===== src/rtl/nvdla_dmaif_pkg.sv =====
// Shared types and constants for the NVDLA read DMA interface arbiter.
package nvdla_dmaif_pkg;

    localparam int unsigned SIZE_LSB = 32;
    localparam int unsigned SIZE_W   = 15;
    // Wide enough for the largest supported channel count (8).
    localparam int unsigned CH_ID_W  = 3;

    localparam logic RAM_MC     = 1'b1;
    localparam logic RAM_CVSRAM = 1'b0;

    typedef struct packed {
        logic [CH_ID_W-1:0] ch_id;
        logic               ram_type;
        logic [SIZE_W-1:0]  size;
    } ord_entry_t;

    localparam int unsigned ORD_ENTRY_W = $bits(ord_entry_t);

    function automatic int unsigned clog2(input int unsigned val);
        int unsigned res;
        res = 0;
        while ((64'd1 << res) < 64'(val)) begin
            res = res + 1;
        end
        return res;
    endfunction

endpackage


===== src/rtl/nvdla_dmaif_ord_fifo.sv =====
// Flop-based synchronous FIFO tracking outstanding read requests in issue order.
module nvdla_dmaif_ord_fifo
    import nvdla_dmaif_pkg::*;
#(
    parameter int unsigned DEPTH = 16,
    parameter int unsigned WIDTH = ORD_ENTRY_W
) (
    input  logic             i_clk,
    input  logic             i_rst,
    input  logic             i_push,
    input  logic [WIDTH-1:0] i_wdata,
    input  logic             i_pop,
    output logic [WIDTH-1:0] o_rdata,
    output logic             o_full,
    output logic             o_empty
);

    localparam int unsigned AW = clog2(DEPTH);

    // Extra MSB on each pointer distinguishes full from empty.
    logic [AW:0]      r_wptr;
    logic [AW:0]      r_rptr;
    logic [WIDTH-1:0] r_mem [DEPTH];
    logic             w_do_push;
    logic             w_do_pop;

    assign o_empty   = (r_wptr == r_rptr);
    assign o_full    = (r_wptr[AW] != r_rptr[AW]) && (r_wptr[AW-1:0] == r_rptr[AW-1:0]);
    assign w_do_push = i_push & ~o_full;
    assign w_do_pop  = i_pop & ~o_empty;
    assign o_rdata   = r_mem[r_rptr[AW-1:0]];

    always_ff @(posedge i_clk or posedge i_rst) begin
        if (i_rst) begin
            r_wptr <= '0;
            r_rptr <= '0;
        end else begin
            if (w_do_push) begin
                r_wptr <= r_wptr + (AW+1)'(1);
            end
            if (w_do_pop) begin
                r_rptr <= r_rptr + (AW+1)'(1);
            end
        end
    end

    always_ff @(posedge i_clk) begin
        if (w_do_push) begin
            r_mem[r_wptr[AW-1:0]] <= i_wdata;
        end
    end

endmodule


===== src/rtl/nvdla_dmaif_rd_arb.sv =====
// Round-robin merge of client read requests onto one MCIF port with in-order response routing.
// Define NVDLA_DMAIF_CDT_EN to build the MC credit-latency pop counter.
module nvdla_dmaif_rd_arb
    import nvdla_dmaif_pkg::*;
#(
    parameter int unsigned NUM_CH    = 4,
    parameter int unsigned REQ_PD_W  = 47,
    parameter int unsigned RSP_PD_W  = 65,
    parameter int unsigned ORD_DEPTH = 16
) (
    input  logic                         nvdla_core_clk,
    input  logic                         nvdla_core_rst,
    input  logic [NUM_CH*REQ_PD_W-1:0]   ch_rd_req_pd,
    input  logic [NUM_CH-1:0]            ch_rd_req_vld,
    output logic [NUM_CH-1:0]            ch_rd_req_rdy,
    input  logic [NUM_CH-1:0]            ch_rd_req_ram_type,
    output logic [REQ_PD_W-1:0]          mcif_rd_req_pd,
    output logic                         mcif_rd_req_valid,
    input  logic                         mcif_rd_req_ready,
    input  logic [RSP_PD_W-1:0]          mcif_rd_rsp_pd,
    input  logic                         mcif_rd_rsp_valid,
    output logic                         mcif_rd_rsp_ready,
    output logic [RSP_PD_W-1:0]          ch_rd_rsp_pd,
    output logic [NUM_CH-1:0]            ch_rd_rsp_vld,
    input  logic [NUM_CH-1:0]            ch_rd_rsp_rdy,
    input  logic [NUM_CH-1:0]            ch_rd_cdt_lat_fifo_pop,
    output logic [clog2(NUM_CH+1)-1:0]   mcif_rd_cdt_lat_fifo_pop,
    output logic                         ord_fifo_empty
);

    localparam int unsigned CNT_W = clog2(NUM_CH + 1);

    logic [CH_ID_W-1:0]   r_last_grant;
    logic                 r_req_valid;
    logic [REQ_PD_W-1:0]  r_req_pd;
    logic [SIZE_W-1:0]    r_beat_cnt;

    logic                 w_any_vld;
    logic [CH_ID_W-1:0]   w_winner;
    logic [REQ_PD_W-1:0]  w_win_pd;
    logic                 w_win_ram;
    logic                 w_grant_en;
    logic                 w_ord_full;
    logic                 w_ord_empty;
    ord_entry_t           w_push_entry;
    logic [ORD_ENTRY_W-1:0] w_head_raw;
    ord_entry_t           w_head;
    logic                 w_head_rdy;
    logic                 w_rsp_hs;
    logic                 w_rsp_last;

    // Arbiter: first valid channel after last_grant, wrapping.
    always_comb begin
        w_any_vld = 1'b0;
        w_winner  = '0;
        for (int unsigned k = 1; k <= NUM_CH; k++) begin
            for (int unsigned i = 0; i < NUM_CH; i++) begin
                if (!w_any_vld && ch_rd_req_vld[i] && ((32'(r_last_grant) + k) % NUM_CH == i)) begin
                    w_any_vld = 1'b1;
                    w_winner  = CH_ID_W'(i);
                end
            end
        end
    end

    always_comb begin
        w_win_pd  = '0;
        w_win_ram = 1'b0;
        for (int unsigned i = 0; i < NUM_CH; i++) begin
            if (w_winner == CH_ID_W'(i)) begin
                w_win_pd  = ch_rd_req_pd[i*REQ_PD_W +: REQ_PD_W];
                w_win_ram = ch_rd_req_ram_type[i];
            end
        end
    end

    assign w_grant_en = w_any_vld & ~w_ord_full & (~r_req_valid | mcif_rd_req_ready);

    always_comb begin
        ch_rd_req_rdy = '0;
        for (int unsigned i = 0; i < NUM_CH; i++) begin
            ch_rd_req_rdy[i] = w_grant_en & (w_winner == CH_ID_W'(i));
        end
    end

    assign w_push_entry.ch_id    = w_winner;
    assign w_push_entry.ram_type = w_win_ram;
    assign w_push_entry.size     = w_win_pd[SIZE_LSB +: SIZE_W];

    always_ff @(posedge nvdla_core_clk or posedge nvdla_core_rst) begin
        if (nvdla_core_rst) begin
            r_req_valid  <= 1'b0;
            r_req_pd     <= '0;
            r_last_grant <= CH_ID_W'(NUM_CH - 1);
        end else if (w_grant_en) begin
            r_req_valid  <= 1'b1;
            r_req_pd     <= w_win_pd;
            r_last_grant <= w_winner;
        end else if (mcif_rd_req_ready) begin
            r_req_valid  <= 1'b0;
        end
    end

    assign mcif_rd_req_valid = r_req_valid;
    assign mcif_rd_req_pd    = r_req_pd;

    nvdla_dmaif_ord_fifo #(
        .DEPTH (ORD_DEPTH),
        .WIDTH (ORD_ENTRY_W)
    ) u_ord_fifo (
        .i_clk   (nvdla_core_clk),
        .i_rst   (nvdla_core_rst),
        .i_push  (w_grant_en),
        .i_wdata (w_push_entry),
        .i_pop   (w_rsp_last),
        .o_rdata (w_head_raw),
        .o_full  (w_ord_full),
        .o_empty (w_ord_empty)
    );

    assign w_head         = ord_entry_t'(w_head_raw);
    assign ord_fifo_empty = w_ord_empty;

    // Responses return in issue order, so the FIFO head owns the current beat.
    always_comb begin
        w_head_rdy    = 1'b0;
        ch_rd_rsp_vld = '0;
        for (int unsigned i = 0; i < NUM_CH; i++) begin
            if (w_head.ch_id == CH_ID_W'(i)) begin
                w_head_rdy       = ch_rd_rsp_rdy[i];
                ch_rd_rsp_vld[i] = mcif_rd_rsp_valid & ~w_ord_empty;
            end
        end
    end

    assign mcif_rd_rsp_ready = ~w_ord_empty & w_head_rdy;
    assign ch_rd_rsp_pd      = mcif_rd_rsp_pd;
    assign w_rsp_hs          = mcif_rd_rsp_valid & mcif_rd_rsp_ready;
    assign w_rsp_last        = w_rsp_hs & (r_beat_cnt == w_head.size);

    always_ff @(posedge nvdla_core_clk or posedge nvdla_core_rst) begin
        if (nvdla_core_rst) begin
            r_beat_cnt <= '0;
        end else if (w_rsp_last) begin
            r_beat_cnt <= '0;
        end else if (w_rsp_hs) begin
            r_beat_cnt <= r_beat_cnt + SIZE_W'(1);
        end
    end

`ifdef NVDLA_DMAIF_CDT_EN
    logic [NUM_CH-1:0] r_mc_mask;
    logic [CNT_W-1:0]  r_cdt_pop;
    logic [NUM_CH-1:0] w_pop_bits;
    logic [CNT_W-1:0]  w_pop_cnt;

    assign w_pop_bits = ch_rd_cdt_lat_fifo_pop & r_mc_mask;

    always_comb begin
        w_pop_cnt = '0;
        for (int unsigned i = 0; i < NUM_CH; i++) begin
            w_pop_cnt = w_pop_cnt + CNT_W'(w_pop_bits[i]);
        end
    end

    always_ff @(posedge nvdla_core_clk or posedge nvdla_core_rst) begin
        if (nvdla_core_rst) begin
            r_mc_mask <= {NUM_CH{RAM_MC}};
            r_cdt_pop <= '0;
        end else begin
            r_cdt_pop <= w_pop_cnt;
            for (int unsigned i = 0; i < NUM_CH; i++) begin
                if (w_grant_en && (w_winner == CH_ID_W'(i))) begin
                    r_mc_mask[i] <= w_win_ram;
                end
            end
        end
    end

    assign mcif_rd_cdt_lat_fifo_pop = r_cdt_pop;

    logic w_unused_bits;
    assign w_unused_bits = w_head.ram_type;
`else
    assign mcif_rd_cdt_lat_fifo_pop = '0;

    logic w_unused_bits;
    assign w_unused_bits = w_head.ram_type ^ (^ch_rd_cdt_lat_fifo_pop);
`endif

endmodule


===== config.mk =====
export PLATFORM = asap7
export DESIGN_NAME = nvdla_dmaif_rd_arb
export DESIGN_NICKNAME = d
export VERILOG_FILES = /design/src/rtl/nvdla_dmaif_pkg.sv /design/src/rtl/nvdla_dmaif_ord_fifo.sv /design/src/rtl/nvdla_dmaif_rd_arb.sv
export SDC_FILE = /design/constraint.sdc
export NUM_CORES = 1
export LEC_CHECK = 0
export BUFFER_PORTS_ARGS = -buffer_cell BUFx2_ASAP7_75t_R
export CAP_MARGIN = 20
export CORE_UTILIZATION = 35
export CORNER = TC
export DETAILED_ROUTE_END_ITERATION = 8
export PLACE_DENSITY_LB_ADDON = 0.05
export SYNTH_ARGS = -nofsm -noshare
export SYNTH_HDL_FRONTEND = slang
export SYNTH_SLANG_ARGS = --single-unit

===== constraint.sdc =====
# times in ps, capacitances in fF
create_clock -name nvdla_core_clk -period 610 [get_ports nvdla_core_clk]
set_input_delay 61 -clock nvdla_core_clk [delete_from_list [all_inputs] [get_ports nvdla_core_clk]]
set_output_delay 61 -clock nvdla_core_clk [all_outputs]
set_load 1 [all_outputs]

==> impl_metrics.toml, run 1 <==
[outcome]
outcome = "finished with violations"
violations = "slew limit, setup timing"

[pwr]
power_switching_mw = 1.22
leakage_nw = 244
clkPwrFrac_pct = 15.1
switching_share_pct = 34.0
comb_power_share_pct = 44.0
vdd_drop_max_uv = 3490
fin_total_pwr_mw = 3.59
internal-power_mw = 2.37
power-per-cell-area_nw_per_um2 = 12000
p_seq_share_pct = 40.9

[sta]
setup_viol = 240
slew-limit-headroom_pct = -80.8
finalCriticalPeriod_ps = 755
finalCritPeriodShare_pct = 124
worstMarginPinSlew_ps = 579
hold_ws_ps = 9.24
maxSlewViolCount = 83
fmax_mhz = 1320
hold_violations = 0
fin_ws_ps = -145
clock_skew_ps = 11.4
fin_tns_setup_ps = -7119
rsz0062_at_grt = "no"

[clock_tree]
clock_latency_ps = 96
clk_pin_slew_ps = 17
clock_sinks = 347
ctsResizeCount = 0
cts_tree = "done"
cts.path.max_buffers = 3
post-cts-setup-buffers = 0
numCtsBuffers = 22
cts_root_buffer = "BUFx8"
htree_num_levels = 1

[synthesis]
yosysUniqueCellTypes = 53
syn_inst = 2148
synth_flop_cell = "DFFHQNx1"
synth-compound-area-share_pct = 25.5
syn_area_sq_um = 274
yosysWarnings = 1
async_flop_share_pct = 21.6
synth_xor_area_share_pct = 1.48
synth_seq_cells = 347
synth-seq-area-share_pct = 39.3
synthAdderAreaFrac_pct = 0
avgSynthCellArea_sq_um = 0.128
synth_comb_area_leader = "compound AO/OA/AOI/OAI gates"
synthSimpleGateAreaFrac_pct = 24.3

[placed_design]
dpl-instance-area_sq_um = 290
place_inst = 2546
routabilityCongestion = 0.555
io_buffers = 257
dp_hpwl_microns = 5060

[detailed_routing]
dr_wl_m4_microns = 457
drt-m2-wl_microns = 3170
m3_length_microns = 3320
drc = 0
via_count = 19664
first_pass_iters = 6
drt-vias-per-instance = 7.60
drtAntennaViolNets = 0
wl_microns = 7350
wl_per_cell_microns = 2.84
highest_layer = "M6"
drtIter0Drc = 486

[finish]
antenna_cells = 0
layoutNonFillerInstCount = 2588
final_area_sq_um = 299
layout.nets = 2588
areaGrowthSynthToFinish_pct = 9.16
layout-drive-gt1-share_pct = 38.3

[setup_path]
r2r-start = "u_ord_fifo.r_rptr[0]$_DFFE_PP0P_"
r2r_setup_slack_ps = -145
worstSetupStartpointType = "register"
cp_data_arrival_time_ps = 840
cp_max_fo = 128
critPathBufInv = 1
critPathSlowestCell = "OA211x2"
crit_family = "compound AO/OA/AOI/OAI gates"
crit_path_start = "u_ord_fifo.r_rptr[0]$_DFFE_PP0P_"
critPathKind = "reg -> reg"
end_kind = "register"
crit_chain = "BUFx10 -> OA211x2 -> OA33x2 -> AND3x2 -> OR3x1 -> AO21x2 -> NAND2x2 -> NAND3x1 -> OA211x2"
crit_top_cell = "OA211x2"
cp_slowest_stage_delay_ps = 155
crit_required_ps = 695

[grt]
track_usage_pct = 9.51
grt_pass1_wl_microns = 10600
grt_max_degree = 129
gr-total-overflow = 0
grt_pass1_vias = 17750

[floorplanning]
io_pins = 399
die_area_sq_um = 899
num_rows = 103
initial_core_util_pct = 35.3
die_h_microns = 30.0
design.core.area_sq_um = 776
die_x_microns = 30.0

[hold_path]
worstHoldPathType = "in -> reg"
min_from = "mcif_rd_req_ready"

[flow_run]
drv_cap = 0
synthesized netlist by cell type, types with 12 or more instances:
cell type	instances	area share [%]
NAND2x1	280	8.9
AO21x1	272	8.7
DFFHQNx1	272	29
BUFx2	216	5.7
AND2x2	182	5.8
OA21x2	182	6.8
INVx1	139	2.2
NOR2x1	127	4.1
DFFASRHQNx1	75	10
OA211x2	63	2.7
OR3x1	53	1.7
AO222x2	32	2.0
OAI21x1	23	0.98
XNOR2x2	19	1.1
AND3x1	18	0.57
BUFx3	18	0.57
OR4x1	17	0.63
AO22x1	16	0.77
OR2x2	14	0.45
AO33x2	12	0.64
AOI21x1	12	0.51
kinds of logic after synthesis:
kind of cell	after synthesis
buffers and inverters	387
xor gates and xnor gates	25
AOI/OAI and AO/OA	652
other	2
DFF	347
and+or+nand+nor	735
power by group through the flow:
stage	clock network (mW)	registers, mW	logic [mW]
6_report	0.542	1.47	1.58
5_1_grt	0.572	1.49	1.66
4_1_cts	0.552	1.47	1.59
3_5_place_dp	0	1.49	1.59
3_3_place_gp	0	1.49	1.57
2_1_floorplan	0	1.45	1.38
worst reg2reg max path, stage by stage, from the launching register on:
cell	delay, ps
DFFASRHQNx1	72
BUFx10	46
OA211x2	319
OA33x2	45
AND3x2	31
OR3x1	44
AO21x2	34
NAND2x2	35
NAND3x1	59
OA211x2	62
routing by layer:
layer / GRT usage [%] / up-vias
M6: 0.0759 / 0
M5: 2.86 / 18
M1: - / 7416
M7: 0 / -
M3: 18.4 / 911
M4: 1.92 / 337
M2: 23.3 / 10982
cell usage in the layout, fill, tap and decap left out, drive strengths merged, types with 2 or more instances in the layout:
cell type,n
BUF,347
NAND2,282
AO21,274
DFFHQN,272
AND2,183
OA21,182
INV,146
NOR2,128
DFFASRHQN,75
TIEHI,75
OA211,63
OR3,53
AO222,32
AND3,25
OAI21,23
XNOR2,23
OR4,17
AO22,16
OR2,14
AOI21,12
AO33,12
AND4,11
AND5,8
AOI211,7
NOR3,7
AOI22,7
AO32,5
AO31,4
AO211,4
OR5,4
NAND3,3
AO221,3
TIELO,3
XOR2,2
OA33,2
OA221,2
OA22,2
registers in the layout, summed over array words and instances (netlist names):
name	flops
u_ord_fifo.r_mem	272
mcif_rd_req_pd	47
r_beat_cnt	15
u_ord_fifo.r_rptr	5
u_ord_fifo.r_wptr	5
r_last_grant	2
mcif_rd_req_valid	1
per-stage QoR:
stage	utilization (%)	setup WS, ps
3_3_place_gp	37.3	74.1
3_5_place_dp	37.3	72.0
6_report	38.5	-145
4_1_cts	38.5	31.5
2_1_floorplan	-	177
5_1_grt	38.5	6.37
what timing repair did:
| item | 4_1_cts | 5_1_grt |
|---|---|---|
| endpoints found under the hold margin | 9 | 0 |
| setup endpoints to repair | 0 | 0 |
| hold buffers | 3 | 0 |
cell type report:
type | count | area, sq um
Fill cell | 3854 | 477
Multi-Input combinational cell | 1412 | 141
Sequential cell | 347 | 108
Timing Repair Buffer | 313 | 24.6
Clock buffer | 34 | 8.53
Tap cell | 258 | 7.52
Inverter | 141 | 6.23
Tie cell | 78 | 3.41
Clock inverter | 5 | 0.423
path summary, 6_finish.rpt:
kind	to	cells after the start
worst max-delay path	r_beat_cnt[8]$_DFFE_PP0P_	9
worst min-delay path	mcif_rd_req_valid$_DFFE_PP0P_	4
worst max register to register	r_beat_cnt[8]$_DFFE_PP0P_	9
worst min register to register	mcif_rd_req_valid$_DFFE_PP0P_	1
max in group asynchronous	r_last_grant[0]$_DFFE_PP1P_	4
min in group asynchronous	mcif_rd_req_pd[37]$_DFFE_PP0P_	3
Power figures use the tool's default switching activity.
==> run 2, diff against run 1 <==
--- a/config.mk
+++ b/config.mk
@@ -7,7 +7,7 @@
 export LEC_CHECK = 0
 export BUFFER_PORTS_ARGS = -buffer_cell BUFx2_ASAP7_75t_R
 export CAP_MARGIN = 20
-export CORE_UTILIZATION = 35
+export CORE_UTILIZATION = 29
 export CORNER = TC
 export DETAILED_ROUTE_END_ITERATION = 8
 export PLACE_DENSITY_LB_ADDON = 0.05
==> impl_metrics.toml, run 2 (same netlist as run 1, synthesis figures left out) <==
[outcome]
outcome = "complete, no violations"

[finish]
layout.nets = 2581
largest_reg_flops = 272
layout-drive-gt1-share_pct = 38.2
final_cell_mix = "NAND2x1 (280), DFFHQNx1 (272), AO21x1 (270)"
layoutNonFillerInstCount = 2607
areaGrowthSynthToFinish_pct = 9.75
layout_commonest_cell = "NAND2x1"
antenna_cells = 0

[detailed_routing]
wl_per_cell_microns = 3.05
drc = 0
first_pass_iters = 4
drtIter0Drc = 390
dr_wl_m4_microns = 429
drtAntennaViolNets = 0
drt-vias-per-instance = 7.60
via_count = 19805
drt-m2-wl_microns = 3290
highest_layer = "M6"
m3_length_microns = 3770
wl_microns = 7940

[grt]
grt_pass1_vias = 18058
gr-total-overflow = 0
grt_max_degree = 114
track_usage_pct = 8.60
grt_pass1_wl_microns = 11300

[floorplanning]
design.core.area_sq_um = 936
initial_core_util_pct = 29.3
io_pins = 399
num_rows = 113
die_area_sq_um = 1070
die_x_microns = 32.7
die_h_microns = 32.7

[sta]
finalCritPeriodShare_pct = 93.2
fin_tns_setup_ps = 0
rsz0062_at_grt = "no"
fin_ws_ps = 41.6
clock_skew_ps = 11.0
slew-limit-headroom_pct = 36.5
finalCriticalPeriod_ps = 568
worstMarginPinSlew_ps = 203
fmax_mhz = 1760
hold_violations = 0
maxSlewViolCount = 0
setup_viol = 0
hold_ws_ps = 8.26

[clock_tree]
cts.path.max_buffers = 3
clk_pin_slew_ps = 17
numCtsBuffers = 22
post-cts-setup-buffers = 0
cts_tree = "done"
htree_num_levels = 1
clock_sinks = 347
cts_root_buffer = "BUFx8"
clock_latency_ps = 98

[placed_design]
post-place-ws_ps = 73.5
dp_hpwl_microns = 5310
io_buffers = 257
routabilityCongestion = 0.560
place_inst = 2564

[pwr]
leakage_nw = 246
power-per-cell-area_nw_per_um2 = 12100
vdd_drop_max_uv = 2690

[setup_path]
crit_required_ps = 549
cp_data_arrival_time_ps = 507
cp_max_fo = 54
end_kind = "output pin"
critPathKind = "reg -> out"
worstSetupStartpointType = "register"

[hold_path]
worstHoldPathType = "in -> async"

[flow_run]
drv_cap = 0
[run 2: changes by cell type in the layout (fill, tap and decap cells not counted)]
cell / delta
BUFx2: -2
INVx4: +1
BUFx6f: +6
BUFx3: -13
BUFx5: +1
BUFx4: -1
BUFx24: +3
BUFx4f: -1
[run 2: worst max-delay path: stages (launching register included)]
cell and delay (ps):
DFFASRHQNx1 66, BUFx6f 36, BUFx6f 39, XNOR2x2 44
AND4x1 25, AOI21x1 26, BUFx3 56, AND3x1 48
BUFx2 21
[run 2: final timing paths]
check                                                       from                               end  slack (ps)  cells after the start
worst min-delay path                              nvdla_core_rst    mcif_rd_req_pd[36]$_DFFE_PP0P_           8                      4
worst max register to register  u_ord_fifo.r_rptr[0]$_DFFE_PP0P_         r_beat_cnt[6]$_DFFE_PP0P_          52                     10
worst min register to register  u_ord_fifo.r_rptr[4]$_DFFE_PP0P_  u_ord_fifo.r_rptr[4]$_DFFE_PP0P_          62                      1
max in group asynchronous                         nvdla_core_rst       r_last_grant[0]$_DFFE_PP1P_         495                      4
worst max-delay path            u_ord_fifo.r_rptr[1]$_DFFE_PP0P_                  ch_rd_req_rdy[0]          42                      8
min in group nvdla_core_clk                     ch_rd_req_pd[21]    mcif_rd_req_pd[21]$_DFFE_PP0P_          10                      3
[run 2: power by group]
part / switching, mW / leakage, nW / internal, mW / total (mW)
combinational: 0.750 / 156 / 0.835 / 1.59
sequential: 0.230 / 75.0 / 1.24 / 1.47
clock: 0.261 / 15.5 / 0.336 / 0.598
total: 1.24 / 246 / 2.41 / 3.65
[run 2: metrics by stage]
step	cell area, sq um	utilization (%)	power (mW)
after floorplan	277	-	2.83
after global placement	290	31.0	3.08
after detailed placement	290	31.0	3.09
after CTS	301	32.1	3.69
after global routing	301	32.1	3.80
final	301	32.1	3.65
[run 2: per-layer routing]
metal | GRT usage [%] | vias to the layer above
M5 | 2.61 | 32
M6 | 0.104 | 0
M1 | - | 7400
M4 | 1.64 | 384
M3 | 17.5 | 864
M7 | 0 | -
M2 | 20.1 | 11125
[run 2: what timing repair did]
action,4_1_cts,5_1_grt
gates resized for setup,0,0
hold endpoints to repair,13,0
endpoints found under the setup margin,0,0
hold buffers,3,0
[run 2: area by class of cell]
cell class | count | area, sq um
fillers | 4416 | 635
multi-input cells | 1412 | 141
flip-flops and latches | 347 | 108
repair buffers | 306 | 24.3
clock buffers | 34 | 9.59
well taps | 283 | 8.25
inverters | 141 | 6.23
tie cells | 78 | 3.41
clock inverters | 6 | 0.510
==> run 3, diff against run 2 <==
--- a/config.mk
+++ b/config.mk
@@ -5,11 +5,13 @@
 export SDC_FILE = /design/constraint.sdc
 export NUM_CORES = 1
 export LEC_CHECK = 0
+export ABC_AREA = 1
 export BUFFER_PORTS_ARGS = -buffer_cell BUFx2_ASAP7_75t_R
 export CAP_MARGIN = 20
 export CORE_UTILIZATION = 29
 export CORNER = TC
 export DETAILED_ROUTE_END_ITERATION = 8
+export HOLD_SLACK_MARGIN = 5.0
 export PLACE_DENSITY_LB_ADDON = 0.05
 export SYNTH_ARGS = -nofsm -noshare
 export SYNTH_HDL_FRONTEND = slang
==> impl_metrics.toml, run 3 <==
[outcome]
outcome = "complete, no violations"

[pwr]
clkPwrFrac_pct = 12.4
p_seq_share_pct = 29.8
internal-power_mw = 2.56
comb_power_share_pct = 57.9
switching_share_pct = 44.7
power-per-cell-area_nw_per_um2 = 13000
leakage_nw = 286
vdd_drop_max_uv = 4810
power_switching_mw = 2.07

[detailed_routing]
drt-vias-per-instance = 6.95
wl_microns = 8640
wl_per_cell_microns = 2.76
drtIter0Drc = 210
via_count = 21719
first_pass_iters = 6
drtAntennaViolNets = 0
drc = 0

[finish]
areaGrowthSynthToFinish_pct = 11.1
layout-drive-gt1-share_pct = 34.5
layout.nets = 3076
layout_commonest_cell = "AOI21x1"
largest_reg_flops = 272
fillCellCount = 5335
final_cell_mix = "AOI21x1 (371), BUFx2 (353), AND2x2 (299)"
utilization_pct = 32.6
antenna_cells = 0

[sta]
fin_tns_setup_ps = 0
hold_violations = 0
finalCriticalPeriod_ps = 587
maxSlewViolCount = 0
slew-limit-headroom_pct = 47.9
rsz0062_at_grt = "no"
fmax_mhz = 1700
clock_skew_ps = 12.1
finalCritPeriodShare_pct = 96.3
setup_viol = 0
worstMarginPinSlew_ps = 167

[placed_design]
io_buffers = 257
routabilityCongestion = 0.544
dp_hpwl_microns = 6390

[grt]
globalRoutem2Util_pct = 20.6
grtUsagem4_pct = 2.08
grt_busiest_layer = "M2"
grt_pass1_wl_microns = 12600
grt_pass1_vias = 20653
gr-total-overflow = 0
grt.m3_usage_pct = 16.6
track_usage_pct = 8.32
grt_max_degree = 49

[synthesis]
syn_inst = 2500
yosysMostFrequentCell = "AOI21x1"
synth_flop_cell = "DFFHQNx1"
synthTopCellsByArea = "DFFHQNx1 (25%), AOI21x1 (13%), DFFASRHQNx1 (8.9%)"
synth_top_cell_by_area = "DFFHQNx1"
synth-seq-area-share_pct = 33.6
synth_seq_cells = 347
syn_area_sq_um = 321
avgSynthCellArea_sq_um = 0.128
yosysWarnings = 1
synth_common_cells = "AOI21x1 (371), AND2x2 (299), INVx1 (290)"
yosysUniqueCellTypes = 42
synth_top_area_share_pct = 24.7
async_flop_share_pct = 21.6

[floorplanning]
io_pins = 399
die_h_microns = 35.3
initial_core_util_pct = 29.3
die_x_microns = 35.3
num_rows = 122
design.core.area_sq_um = 1090
die_area_sq_um = 1240

[setup_path]
cp_slowest_stage_delay_ps = 58
crit_top_cell = "NOR2x2"
crit_required_ps = 549
critPathBufInv = 4
end_kind = "output pin"
critPathSlowestCell = "DFFASRHQNx1"
crit_chain = "BUFx6f -> NOR2x2 -> NAND2x1 -> INVx2 -> NOR2x2 -> NAND3x2 -> NOR3x2 -> NAND3x2 -> NOR2x2 -> AOI21x1 -> BUFx10 -> NAND2x1 -> NOR2x1 -> BUFx2"
r2r-start = "u_ord_fifo.r_rptr[0]$_DFFE_PP0P_"
critPathKind = "reg -> out"
r2r_setup_slack_ps = 61
cp_max_fo = 48
reg2regPathDepth = 16
worstSetupStartpointType = "register"
rr_endpoint = "u_ord_fifo.r_rptr[4]$_DFFE_PP0P_"
crit_family = "simple AND/OR/NAND/NOR gates"
cp_data_arrival_time_ps = 526

[flow_run]
drv_cap = 0

[clock_tree]
clock_latency_ps = 101
numCtsBuffers = 24
clock_sinks = 347
htree_num_levels = 1
cts.path.max_buffers = 3
cts_root_buffer = "BUFx8"
clk_pin_slew_ps = 16
cts_tree = "done"

[hold_path]
worstHoldPathType = "in -> async"
==> run 3: changes by cell type after synthesis, sizes merged, moves of 54 or more <==
cell,previous run,this run
AOI21,12,371
INV,141,313
AO21,274,119
NAND2,282,165
AND2,183,299
OA21,182,76
NOR3,7,111
NAND3,3,103
OA211,63,0
NOR2,128,182
==> run 3: power groups by stage <==
stage                     sequential [mW]  combinational [mW]  clock [mW]
final                                1.38                2.68       0.572
after global routing                 1.39                2.85       0.607
after CTS                            1.38                2.73       0.585
after detailed placement             1.41                2.65           0
after global placement               1.41                2.63           0
after floorplan                      1.38                2.32           0
==> run 3: worst max path at each step <==
stage,startpoint,to,depth (start not counted)
after floorplan,r_last_grant[1]$_DFFE_PP1P_,ch_rd_req_rdy[3],15
after global placement,u_ord_fifo.r_rptr[1]$_DFFE_PP0P_,u_ord_fifo.r_rptr[2]$_DFFE_PP0P_,16
after detailed placement,r_last_grant[1]$_DFFE_PP1P_,u_ord_fifo.r_mem[11][4]$_DFFE_PP_,16
after CTS,r_last_grant[1]$_DFFE_PP1P_,ch_rd_req_rdy[2],15
after global routing,r_last_grant[1]$_DFFE_PP1P_,ch_rd_req_rdy[1],14
final,r_last_grant[1]$_DFFE_PP1P_,ch_rd_req_rdy[1],14
==> run 3: routing by layer <==
metal,vias to the layer above,routed length [microns]
M5,44,181
M1,8429,-
M2,12250,3860
M4,209,537
M3,787,4050
M7,-,0
M6,0,7
==> run 3: repair_timing <==
| action | in CTS | in global routing |
|---|---|---|
| pin swaps | 0 | 2 |
| gates resized for setup | 0 | 2 |
| endpoints found under the setup margin | 4 | 3 |
| endpoints found under the hold margin | 58 | 0 |
| hold buffers | 93 | 0 |
| setup buffers | 2 | 1 |
==> run 3: cell families (layout without fill, tap and decap cells) <==
kind of cell / Yosys count / count (layout) / synth area share, %
xor gates and xnor gates: 42 / 42 / 2.10
buffers and inverters: 553 / 798 / 11.3
AOI/OAI and AO/OA: 660 / 660 / 23.0
and+or+nand+nor: 896 / 896 / 30.0
other: 2 / 78 / 0.0273
DFF: 347 / 347 / 33.6
==> run 3: cell type report <==
cell class                      instances  area (sq um)  share of cell area [%]
Timing Repair Buffer                  441          35.1                    9.85
Clock buffer                           34          8.56                    2.40
Tie cell                               78          3.41                   0.957
Sequential cell                       347           108                    30.2
Tap cell                              306          8.92                    2.50
Multi-Input combinational cell       1598           177                    49.6
Inverter                              313          14.5                    4.07
Clock inverter                         10          1.31                   0.368
==> run 3: stage by stage <==
stage	area (sq um)	setup WS (ps)	std cells	hold WS (ps)	power, mW
final	356	22.9	3127	12.4	4.63
after global routing	356	2.25	3127	10.7	4.85
after floorplan	324	172	2576	63.0	3.70
after CTS	356	20.2	3126	5.73	4.70
after detailed placement	339	61.1	2987	64.7	4.06
after global placement	339	62.9	2987	64.5	4.04
==> run 3: worst register-to-register path: cells and delay by family, from the launching register on <==
family	cells	stage delay [ps]
and+or+nand+nor	8	146
buffers and inverters	4	160
xor gates and xnor gates	1	40
AOI/OAI and AO/OA	3	91
DFF	1	90
